[config.mk]
export PLATFORM = asap7
export DESIGN_NAME = fir_sample_serialiser
export DESIGN_NICKNAME = d
export VERILOG_FILES = /design/src/rtl/fir_sample_serialiser.sv
export SDC_FILE = /design/constraint.sdc
export NUM_CORES = 1
export LEC_CHECK = 0
export BUFFER_PORTS_ARGS = -buffer_cell BUFx2_ASAP7_75t_R
export CORE_MARGIN = 0.75
export CORE_UTILIZATION = 56
export CORNER = TC
export DETAILED_ROUTE_END_ITERATION = 10
export GPL_ROUTABILITY_DRIVEN = 0
export HOLD_SLACK_MARGIN = 12.0
export PLACE_DENSITY = 0.81
export REMOVE_ABC_BUFFERS = 1
export SLEW_MARGIN = 25
export SYNTH_ARGS = -nofsm -noshare
export SYNTH_HDL_FRONTEND = slang
export SYNTH_SLANG_ARGS = --single-unit
[constraint.sdc]
# times in ps, capacitances in fF
create_clock -name ck -period 444 [get_ports ck]
set_input_delay 22.2 -clock ck [delete_from_list [all_inputs] [get_ports ck]]
set_output_delay 22.2 -clock ck [all_outputs]
set_load 2 [all_outputs]
[src/rtl/fir_sample_serialiser.sv]
// Buffers FIR output samples in a small FIFO and streams each one MSB-first with frame sync.
// Build macro PARITY_EN appends an even-parity bit (XOR of all sample bits) to every frame.

module fir_sample_serialiser #(
  parameter int M     = 24,
  parameter int DEPTH = 4,
  parameter int DIV   = 4
) (
  input  logic                   ck,
  input  logic                   rst_n,
  input  logic signed [M-1:0]    in,
  input  logic                   input_ready,
  input  logic                   enable,
  input  logic                   clr_ovf,
  output logic                   sdo,
  output logic                   fs,
  output logic                   bit_strobe,
  output logic                   busy,
  output logic                   overflow,
  output logic [$clog2(DEPTH):0] level
);
  localparam int AW = $clog2(DEPTH);
  localparam int LW = AW + 1;
  localparam int BW = $clog2(M);
  localparam int DW = $clog2(DIV);

`ifdef PARITY_EN
  typedef enum logic [2:0] {IDLE, LOAD, SHIFT, PARITY, GAP} state_t;
`else
  typedef enum logic [1:0] {IDLE, LOAD, SHIFT, GAP} state_t;
`endif

  state_t        state_reg, state_next;
  logic [M-1:0]  shift_reg, shift_next;
  logic [BW-1:0] bit_cnt_reg, bit_cnt_next;
  logic [DW-1:0] div_reg, div_next;
`ifdef PARITY_EN
  logic          parity_reg, parity_next;
`endif

  logic [M-1:0]  mem [DEPTH];
  logic [AW-1:0] wr_ptr_reg, rd_ptr_reg;
  logic [LW-1:0] level_reg;
  logic          overflow_reg;
  logic          busy_reg;
  logic          pop, push_ok, drop;

  // The LOAD cycle is the only consumer, so a push at full is still accepted then.
  assign pop     = (state_reg == LOAD);
  assign push_ok = input_ready && ((level_reg != LW'(DEPTH)) || pop);
  assign drop    = input_ready && !push_ok;

  always_ff @(posedge ck) begin
    if (push_ok) mem[wr_ptr_reg] <= in;
  end

  always_ff @(posedge ck) begin
    if (!rst_n) begin
      wr_ptr_reg   <= '0;
      rd_ptr_reg   <= '0;
      level_reg    <= '0;
      overflow_reg <= 1'b0;
    end else begin
      if (push_ok) wr_ptr_reg <= wr_ptr_reg + 1'b1;
      if (pop)     rd_ptr_reg <= rd_ptr_reg + 1'b1;
      case ({push_ok, pop})
        2'b10:   level_reg <= level_reg + 1'b1;
        2'b01:   level_reg <= level_reg - 1'b1;
        default: level_reg <= level_reg;
      endcase
      if (drop)         overflow_reg <= 1'b1;
      else if (clr_ovf) overflow_reg <= 1'b0;
    end
  end

  always_ff @(posedge ck) begin
    if (!rst_n) begin
      state_reg   <= IDLE;
      shift_reg   <= '0;
      bit_cnt_reg <= '0;
      div_reg     <= '0;
      busy_reg    <= 1'b0;
`ifdef PARITY_EN
      parity_reg  <= 1'b0;
`endif
    end else begin
      state_reg   <= state_next;
      shift_reg   <= shift_next;
      bit_cnt_reg <= bit_cnt_next;
      div_reg     <= div_next;
      busy_reg    <= (state_next != IDLE);
`ifdef PARITY_EN
      parity_reg  <= parity_next;
`endif
    end
  end

  always_comb begin
    state_next   = state_reg;
    shift_next   = shift_reg;
    bit_cnt_next = bit_cnt_reg;
    div_next     = div_reg;
`ifdef PARITY_EN
    parity_next  = parity_reg;
`endif
    case (state_reg)
      IDLE: begin
        if ((level_reg != '0) && enable) state_next = LOAD;
      end
      LOAD: begin
        shift_next   = mem[rd_ptr_reg];
        bit_cnt_next = BW'(M - 1);
        div_next     = '0;
`ifdef PARITY_EN
        parity_next  = 1'b0;
`endif
        state_next   = SHIFT;
      end
      SHIFT: begin
        if (div_reg == DW'(DIV - 1)) begin
          div_next     = '0;
          shift_next   = shift_reg << 1;
          bit_cnt_next = bit_cnt_reg - 1'b1;
`ifdef PARITY_EN
          // Parity accumulates from the bits as they leave, so no second RAM read is needed.
          parity_next  = parity_reg ^ shift_reg[M-1];
          if (bit_cnt_reg == '0) state_next = PARITY;
`else
          if (bit_cnt_reg == '0) state_next = GAP;
`endif
        end else begin
          div_next = div_reg + 1'b1;
        end
      end
`ifdef PARITY_EN
      PARITY: begin
        if (div_reg == DW'(DIV - 1)) begin
          div_next   = '0;
          state_next = GAP;
        end else begin
          div_next = div_reg + 1'b1;
        end
      end
`endif
      GAP: begin
        if (div_reg == DW'(DIV - 1)) begin
          div_next   = '0;
          state_next = IDLE;
        end else begin
          div_next = div_reg + 1'b1;
        end
      end
      default: state_next = IDLE;
    endcase
  end

  always_comb begin
    sdo        = 1'b0;
    fs         = 1'b0;
    bit_strobe = 1'b0;
    case (state_reg)
      SHIFT: begin
        sdo        = shift_reg[M-1];
        fs         = (bit_cnt_reg == BW'(M - 1));
        bit_strobe = (div_reg == '0);
      end
`ifdef PARITY_EN
      PARITY: begin
        sdo        = parity_reg;
        bit_strobe = (div_reg == '0);
      end
`endif
      default: ;
    endcase
  end

  assign busy     = busy_reg;
  assign overflow = overflow_reg;
  assign level    = level_reg;

endmodule

# Word level (Yosys, flattened, before mapping)
# Memories as Yosys holds them, arrays and structs flattened. A register that Yosys moved wholly into a read port is not among the register bits.
# Index checks and enable logic that the tools add are counted.
totals:
  reg_bits: 42
  latch_bits: 0
  mem_bits_rw: 96
  romBits: 0
  input_bits: 29
  out_inout_bits: 8
  word_cells: 62
  memories: 1
memory_table:
  columns: ["memory", "depth", "word_bits", "rd", "rd_clocked_by_memory_dff", "wr", "line_no", "rtl"]
  rows:
  - ["mem", 4, 24, 1, 1, 1, "41", "logic [M-1:0] mem [DEPTH];"]
classes:
  add_sub_neg: 6
  mul: 0
  div: 0
  magnitude_cmp: 0
  n_eq_ne: 9
  n_shift: 0
  muxes: 21
  n_bitwise: 0
  n_reduce_logical: 16
ops:
  columns: ["op", "count"]
  rows:
  - ["$pmux W24 S2", 1]
  - ["$mux W24", 1]
  - ["$mux W2", 7]
  - ["$pmux W5 S2", 1]
  - ["$reduce_bool A2 Y1", 5]
  - ["$eq A2 B2 Y1 const B", 4]
  - ["$pmux W2 S4", 1]
  - ["$mux W1", 7]
  - ["$add A2 B1 Y2 const B", 3]
  - ["$pmux W3 S2", 1]
  - ["$eq A5 B5 Y1 const B", 1]
  - ["$logic_not A5 Y1", 1]
  - ["$mux W5", 1]
  - ["$sub A5 B1 Y5 const B", 1]
  - ["$eq A2 B1 Y1 const B", 2]
  - ["$logic_not A2 Y1", 2]
  - ["$pmux W2 S2", 1]
  - ["$add A3 B1 Y3 const B", 1]
  - ["$logic_and A1 B1 Y1", 3]
  - ["$ne A3 B3 Y1 const B", 1]
  - ["$reduce_bool A3 Y1", 1]
  - ["$sub A3 B1 Y3 const B", 1]
  - ["$ne A2 B2 Y1 const B", 1]
  - ["$reduce_and A2 Y1", 1]
  - ["other kinds (3)", 3]

# Longest topological paths before layout
# Gate-level depths: netlist of run 1.
depth:
  ltp_word: 6
  depth_mapped: 7
  ltp_nobuf: 4

# Worst setup path after synthesis of run 1
# Ideal clock, no wire load.
synth_path:
  path_type: "register -> register"
  from: "register level_reg[1], in the netlist level[1]"
  to: "memory mem[3][10]"
  setup_time_ps: 17.4
  t_arrival_ps: 226.6
  path_slack_ps: 200.0
  path_stages_with_launch: 7
  cell_sequence: "DFFHQNx1 AND2x4 OA211x2 BUFx6f NOR2x2 BUFx6f OA21x2"
synth_via:
  elab_chain_len: 5
synth_rtl:
  columns: ["element", "line_no", "rtl"]
  rows:
  - ["from (decl)", "43", "logic [LW-1:0] level_reg;"]
  - ["from (signal assigned)", "67", "2'b10: level_reg <= level_reg + 1'b1;"]
  - ["from (signal assigned)", "68", "2'b01: level_reg <= level_reg - 1'b1;"]
  - ["from (signal assigned)", "69", "default: level_reg <= level_reg;"]
  - ["$ne A3 B3 Y1", "50", "assign push_ok = input_ready && ((level_reg != LW'(DEPTH)) || pop);"]
  - ["$logic_or A1 B1 Y1", "50", null]
  - ["$logic_and A1 B1 Y1", "50", null]
  - ["$mux W1", "54", "if (push_ok) mem[wr_ptr_reg] <= in;"]
  - ["$mux W1 (implied by the code)", "54", null]
  - ["to (decl)", "41", null]
# Every way passes these cells.

# Final worst setup path of run 1
layout_path:
  from: "register state_reg[1]"
  to: "output fs"
layout_via:
  elab_chain_len: 2
layout_rtl:
  columns: ["element", "line_no", "rtl"]
  rows:
  - ["from (decl)", "33", "state_t state_reg, state_next;"]
  - ["from (signal assigned)", "87", "state_reg <= state_next;"]
  - ["$eq A2 B2 Y1", "161", "case (state_reg)"]
  - ["$mux W1", "161", null]
  - ["to (decl)", "16", "output logic fs,"]
# Every way passes these cells.

==> results by group, run 1 <==
Die
  – DIE AREA: around 220 µm²
  – Core footprint: around 170 µm²
  – Die Y: ~15 µm
  – Starting Density: between 50% and 60%
  – IO Count: 37
  – Row cnt: 48
  – Die extent in x: roughly 15 µm

CTS
  – Clock tree buffer depth: 2
  – Post-CTS setup buffer count: 0
  – H-tree depth: 4
  – Clock Sinks: 140
  – Num CTS Buffers: 17
  – Clock slew seen by the registers of the worst setup and hold paths: ~15 ps
  – CTS tree: done
  – Later-pin clock latency in the skew report: about 85 ps
  – CTS resizes: 0
  – Clock root buffer: BUFx4

Synth
  – Post-synth ARST share: 0%
  – Most area-hungry cell type in the Yosys netlist: DFFHQNx1
  – Synth Flop Type: DFFHQNx1
  – Yosys reg bits: 140
  – Seq/Total Area, Yosys: a little over two fifths
  – Commonest cells post-synth: DFFHQNx1 (140), INVx1 (132), AO21x1 (83)
  – Distinct cells, synth: 36
  – Syn Area/Cell: 0.1240 µm²
  – Top cell type's share of synthesized area: around two fifths
  – Synth Warn #: 1
  – Cell with the most instances after synthesis: DFFHQNx1
  – Synthesized area: 97.37 µm²
  – Mapped Cells: between 700 and 800
  – Synth area leaders: DFFHQNx1 (42%), AO21x1 (7.5%), AND3x1 (7.4%)

Detailed routing
  – DRT Pass-1 Iters: 4
  – DRT Wirelength: roughly 1900 µm
  – Vias: 7,235
  – M3 routed WL: between 900 and 1000 µm
  – Routed WL per cell: 1.884 µm
  – Drt drc: 0
  – DR vias/cell: approximately 7.2
  – WL M2: just under 700 µm
  – Drt first-iter violations: 188
  – Detail Route M4 WL: 206 µm
  – Antenna-violating nets left: 0

Critical path
  – Critical path class: flip-flop to output port
  – Reg-to-reg slack, setup: ~40 ps
  – Critical R2R Launch: state_reg[0]
  – Worst Setup End Kind: output port
  – Worst EP required: 422 ps
  – Startpoint types: flip-flop
  – Worst reg2reg path depth: 5
  – CP Max Fanout: 27
  – R2r endpoint: mem[0][0]
  – Critical path data arrival time: roughly 380 ps

Pwr
  – Pwr Total: between 1.5 and 2 mW
  – Peak VDD IR: 4.691 mV
  – Pwr per Cell Area: roughly 15,000 mW/mm²
  – Leakage Power: 102.1 nW

Hold path
  – Worst hold path class: input pin to flip-flop
  – HP Start: in[10]
  – Hold Path End: mem[2][10]
  – Worst Hold Depth: 6

STA
  – Crit share post-route: between 90% and 100%
  – Hold slack: 25.87 ps
  – Endpoints failing setup: 0
  – Hold Fails Final Rpt: 0
  – Post-route setup TNS: 0 ps
  – Setup Skew: between 5 and 6 ps
  – Post-layout minimum cycle time: 406.1 ps
  – Worst slew pin tran: 239.6 ps
  – Final worst-path setup slack: approximately 38 ps
  – Final slew viol count: 0
  – Fmax: between 2000 and 2500 MHz
  – Slew Limit Headroom: around 25%
  – Unrepaired setup endpoints after global routing: no

Cells and area
  – Ant. Diodes: 0
  – Final non-filler cell total: about 1,000
  – Layout area overhead: 15.02%
  – Max FFs per register: 96
  – Share of cells above drive strength 1: between 30% and 40%
  – Nets@finish: 923

GRT
  – Pin count of the biggest net entering global routing: between 90 and 100
  – First-pass GRT wire length: 3074 µm
  – Vias in the first global route: between 6,000 and 7,000
  – Gr usage total: between 10% and 20%
  – GRT overflow: 0

Run status
  – Outcome: completed

Placed design
  – Placed instance count: slightly below 900
  – Post-DP HPWL: between 1000 and 1500 µm
  – PortBufs: 36
  – DP Worst Slack: approximately 58 ps

Run
  – Max-Cap Viols: 0
routing by layer:
metal	up-vias	global-route usage (%)	share of wire, %
M7	-	0	0
M6	0	0	0
M5	0	2.185	1.6
M4	51	3.232	11
M3	480	24.15	51
M2	3823	24.36	36
M1	2881	-	-
report_power, final:
part           leakage (nW)  switching [mW]  internal (mW)
Combinational          60.9           0.278          0.313
Sequential             31.9          0.0821          0.619
Clock                  9.35           0.151          0.284
Total                   102           0.511           1.22
through the flow:
step	area (µm²)	utilization [%]
2_1_floorplan	91.66	-
3_3_place_gp	98.02	57.40
3_5_place_dp	98.02	57.40
4_1_cts	111.8	65.45
5_1_grt	112.0	65.58
6_report	112.0	65.58
worst max-delay path, cell delays in order (launching register included):
cell and delay, ps:
DFFHQNx1 93, INVx2 56, AND2x2 70, AND5x1 53
BUFx2 23
cell families after synthesis:
group           Yosys count  share of synthesized area [%]
compound gates          226                          25.23
xor+xnor                  3                         0.4942
buf+inv                 196                          12.07
flops                   140                          41.93
simple gates            220                          20.28
cell usage in the layout, fill, tap and decap left out, drive strengths merged:
| cell type | synthesis | final |
|---|---|---|
| INV | 136 | 139 |
| BUF | 60 | 179 |
| XNOR2 | 2 | 2 |
| AND2 | 13 | 13 |
| OR2 | 2 | 2 |
| AND5 | 3 | 3 |
| AO211 | 2 | 2 |
| AND3 | 82 | 82 |
| NAND2 | 11 | 11 |
| AOI22 | 1 | 1 |
| AOI21 | 1 | 1 |
| AOI221 | 1 | 1 |
| NOR2 | 49 | 49 |
| OA211 | 34 | 34 |
| NOR3 | 2 | 2 |
| OA21 | 36 | 36 |
| AO21 | 124 | 124 |
| AO222 | 23 | 23 |
| OR3 | 53 | 53 |
| OAI21 | 2 | 2 |
| OR5 | 1 | 1 |
| AND4 | 3 | 3 |
| XOR2 | 1 | 1 |
| OAI22 | 2 | 2 |
| DFFHQN | 140 | 140 |
| OR4 | 1 | 1 |
timing repair:
| action | CTS | global route |
|---|---|---|
| setup endpoints to repair | 0 | 0 |
| hold buffers | 102 | 3 |
| endpoints found under the hold margin | 105 | 4 |
worst max-delay path by stage:
stage / from / cells past startpoint / slack [ps] / endpoint
after floorplan: flip-flop / 4 / -64 / shift_reg[10]
final: state_reg[1] / 4 / 38 / fs
after global placement: state_reg[0] / 4 / 62 / mem[2][15]
after global routing: state_reg[1] / 4 / 23 / fs
after detailed placement: state_reg[0] / 4 / 58 / mem[2][15]
after CTS: state_reg[1] / 4 / 39 / fs
area by class of cell:
type	count	area [µm²]
timing repair buffer	150	11.18
tap	96	2.799
clock buffer	29	6.036
inverter	136	6.051
sequential	140	40.85
fill	841	58.77
clock inverter	3	0.2770
multi-input combinational	449	44.79
No activity file was read; power rests on OpenSTA's default activity.
==> run 2, diff against run 1 <==
--- a/config.mk
+++ b/config.mk
@@ -12,8 +12,8 @@
 export DETAILED_ROUTE_END_ITERATION = 10
 export GPL_ROUTABILITY_DRIVEN = 0
 export HOLD_SLACK_MARGIN = 12.0
+export MAX_ROUTING_LAYER = M5
 export PLACE_DENSITY = 0.81
-export REMOVE_ABC_BUFFERS = 1
 export SLEW_MARGIN = 25
 export SYNTH_ARGS = -nofsm -noshare
 export SYNTH_HDL_FRONTEND = slang
==> results by group, run 2 (synthesized netlist as in run 1, its figures left out) <==
Critical path
  – Critical R2R Launch: state_reg[0]
  – Critical path's largest stage delay: ~93 ps
  – R2r endpoint: mem[0][0]
  – Top cell family by delay on the critical path: simple AND/OR/NAND/NOR gates
  – Critical path class: flip-flop to output port
  – Reg-to-reg slack, setup: about 90 ps
  – Worst Setup End Kind: output port
  – Worst EP required: roughly 420 ps
  – CP Max Fanout: 27
  – Worst reg2reg path depth: 5
  – Critical path data arrival time: 379 ps
  – Crit-path cells: INVx2 -> AND2x2 -> AND5x1 -> BUFx2
  – Slowest cell on crit path: DFFHQNx1
  – CP Buf/Inv Count: 2
  – Startpoint types: flip-flop

STA
  – Unrepaired setup endpoints after global routing: no
  – Endpoints failing setup: 0
  – Hold slack: 16.31 ps
  – Post-route setup TNS: 0 ps
  – Post-layout minimum cycle time: about 400 ps
  – Slew Limit Headroom: -2.094%
  – Final slew viol count: 19
  – Setup Skew: 5.276 ps
  – Fmax: 2493 MHz
  – Worst slew pin tran: approximately 330 ps
  – Crit share post-route: 90.36%
  – Hold Fails Final Rpt: 0
  – Final worst-path setup slack: roughly 43 ps

Cells and area
  – Commonest non-fill, non-tap cell in the layout: BUFx2
  – Max FFs per register: between 90 and 100
  – Layout fillers: roughly 820
  – Commonest non-fill, non-tap cells in the layout: BUFx2 (141), DFFHQNx1 (139), INVx1 (132), AO21x1 (83), AND3x1 (82)
  – Ant. Diodes: 0
  – Layout area overhead: 14.44%
  – Final non-filler cell total: around 1,000
  – Share of cells above drive strength 1: 37.68%
  – Nets@finish: between 900 and 1,000

GRT
  – Gr usage total: between 10% and 20%
  – GRT overflow: 0
  – Vias in the first global route: around 6,800
  – First-pass GRT wire length: 3044 µm
  – Pin count of the biggest net entering global routing: 95

Hold path
  – HP Start: in[23]
  – Hold Path End: mem[0][23]
  – Worst hold path class: input pin to flip-flop
  – Worst Hold Depth: 5

Detailed routing
  – Drt first-iter violations: about 170
  – Antenna-violating nets left: 0
  – WL M2: 709 µm
  – Vias: about 7,200
  – M3 routed WL: between 900 and 1000 µm
  – DRT Wirelength: 1834 µm
  – Drt drc: 0
  – Routed WL per cell: approximately 1.8 µm
  – DR vias/cell: 7.166
  – Detail Route M4 WL: around 160 µm
  – DRT Pass-1 Iters: 4

Die
  – Die extent in x: ~15 µm
  – IO Count: 37
  – Die Y: 14.69 µm
  – Core footprint: between 150 and 200 µm²
  – DIE AREA: 215.6 µm²
  – Row cnt: 48
  – Starting Density: a little under three fifths

CTS
  – Later-pin clock latency in the skew report: ~84 ps
  – H-tree depth: 4
  – Clock root buffer: BUFx4
  – Number of hold buffers added after cts: 102
  – Num CTS Buffers: 17
  – Clock Sinks: between 100 and 150
  – Clock tree buffer depth: 2
  – Clock slew seen by the registers of the worst setup and hold paths: ~15 ps
  – CTS tree: done
  – Post-CTS setup buffer count: 0
  – CTS resizes: 0

Pwr
  – Peak VDD IR: 4.357 mV
  – Leakage Power: between 100 and 150 nW
  – Reg power frac: about two fifths
  – Switching Share: around 30%
  – Switch Pwr: around 0.51 mW
  – Int Pwr: approximately 1.2 mW
  – Pwr Total: between 1.5 and 2 mW
  – Power share of the combinational group: between 30% and 40%
  – Pwr per Cell Area: between 15,000 and 20,000 mW/mm²
  – Share of total power in the clock network: 24.0%

Run
  – Max-Cap Viols: 0

Synth
  – Mapped Nets: 814

Placed design
  – DP Worst Slack: ~110 ps
  – Placed instance count: 865
  – PortBufs: 36
  – Post-DP HPWL: roughly 1100 µm

Run status
  – Failing checks: slew limit
  – Outcome: finished with violations
## run 2: cell types whose count changed in the layout (fill, tap and decap cells not counted)
cell    change
BUFx24      -2
INVx3       +3
BUFx10      +4
BUFx2       -1
INVx5       -1
BUFx3       -1
BUFx4f      -4
## run 2: power groups by stage
stage	registers, mW	logic (mW)	clock network [mW]
after floorplan	0.696	0.550	0
after global placement	0.712	0.556	0
after detailed placement	0.715	0.565	0
after CTS	0.703	0.585	0.410
after global routing	0.709	0.619	0.421
final	0.702	0.593	0.409
## run 2: tightest hold or removal path: stages
cell and delay, ps:
BUFx2 15, BUFx2 18, BUFx2 21, AND3x1 16, AO21x2 19
## run 2: how the worst max path moves through the flow
stage | end | from | depth (start not counted) | slack [ps]
2_1_floorplan | mem[3][10] | level[1] | 6 | 200
5_1_grt | fs | state_reg[1] | 4 | 26
4_1_cts | fs | state_reg[1] | 4 | 42
6_report | fs | state_reg[1] | 4 | 43
3_3_place_gp | shift_reg[23] | state_reg[1] | 4 | 112
3_5_place_dp | shift_reg[23] | state_reg[1] | 4 | 105
## run 2: cell type report
class / count / area [µm²] / area share, %
clock buffer: 27 / 5.511 / 4.946
sequential: 140 / 40.85 / 36.67
multi-input combinational: 449 / 44.79 / 40.20
timing repair buffer: 148 / 11.02 / 9.893
tap: 96 / 2.799 / 2.512
clock inverter: 5 / 0.3937 / 0.3533
inverter: 136 / 6.051 / 5.431
## run 2: metal layers
metal  track usage, %  share of wire [%]  vias to the layer above
M6                  -                  0                        0
M4              2.765                8.6                       38
M2              24.71                 39                     3867
M5              2.633                1.8                        0
M3              22.84                 51                      391
M7                  -                  0                        -
M1                  -                  -                     2877
## run 2: stage by stage
stage | area, µm² | util [%]
final | 111.4 | 65.25
after global routing | 111.4 | 65.25
after CTS | 111.3 | 65.16
after detailed placement | 97.93 | 57.35
after global placement | 97.93 | 57.35
after floorplan | 97.37 | -
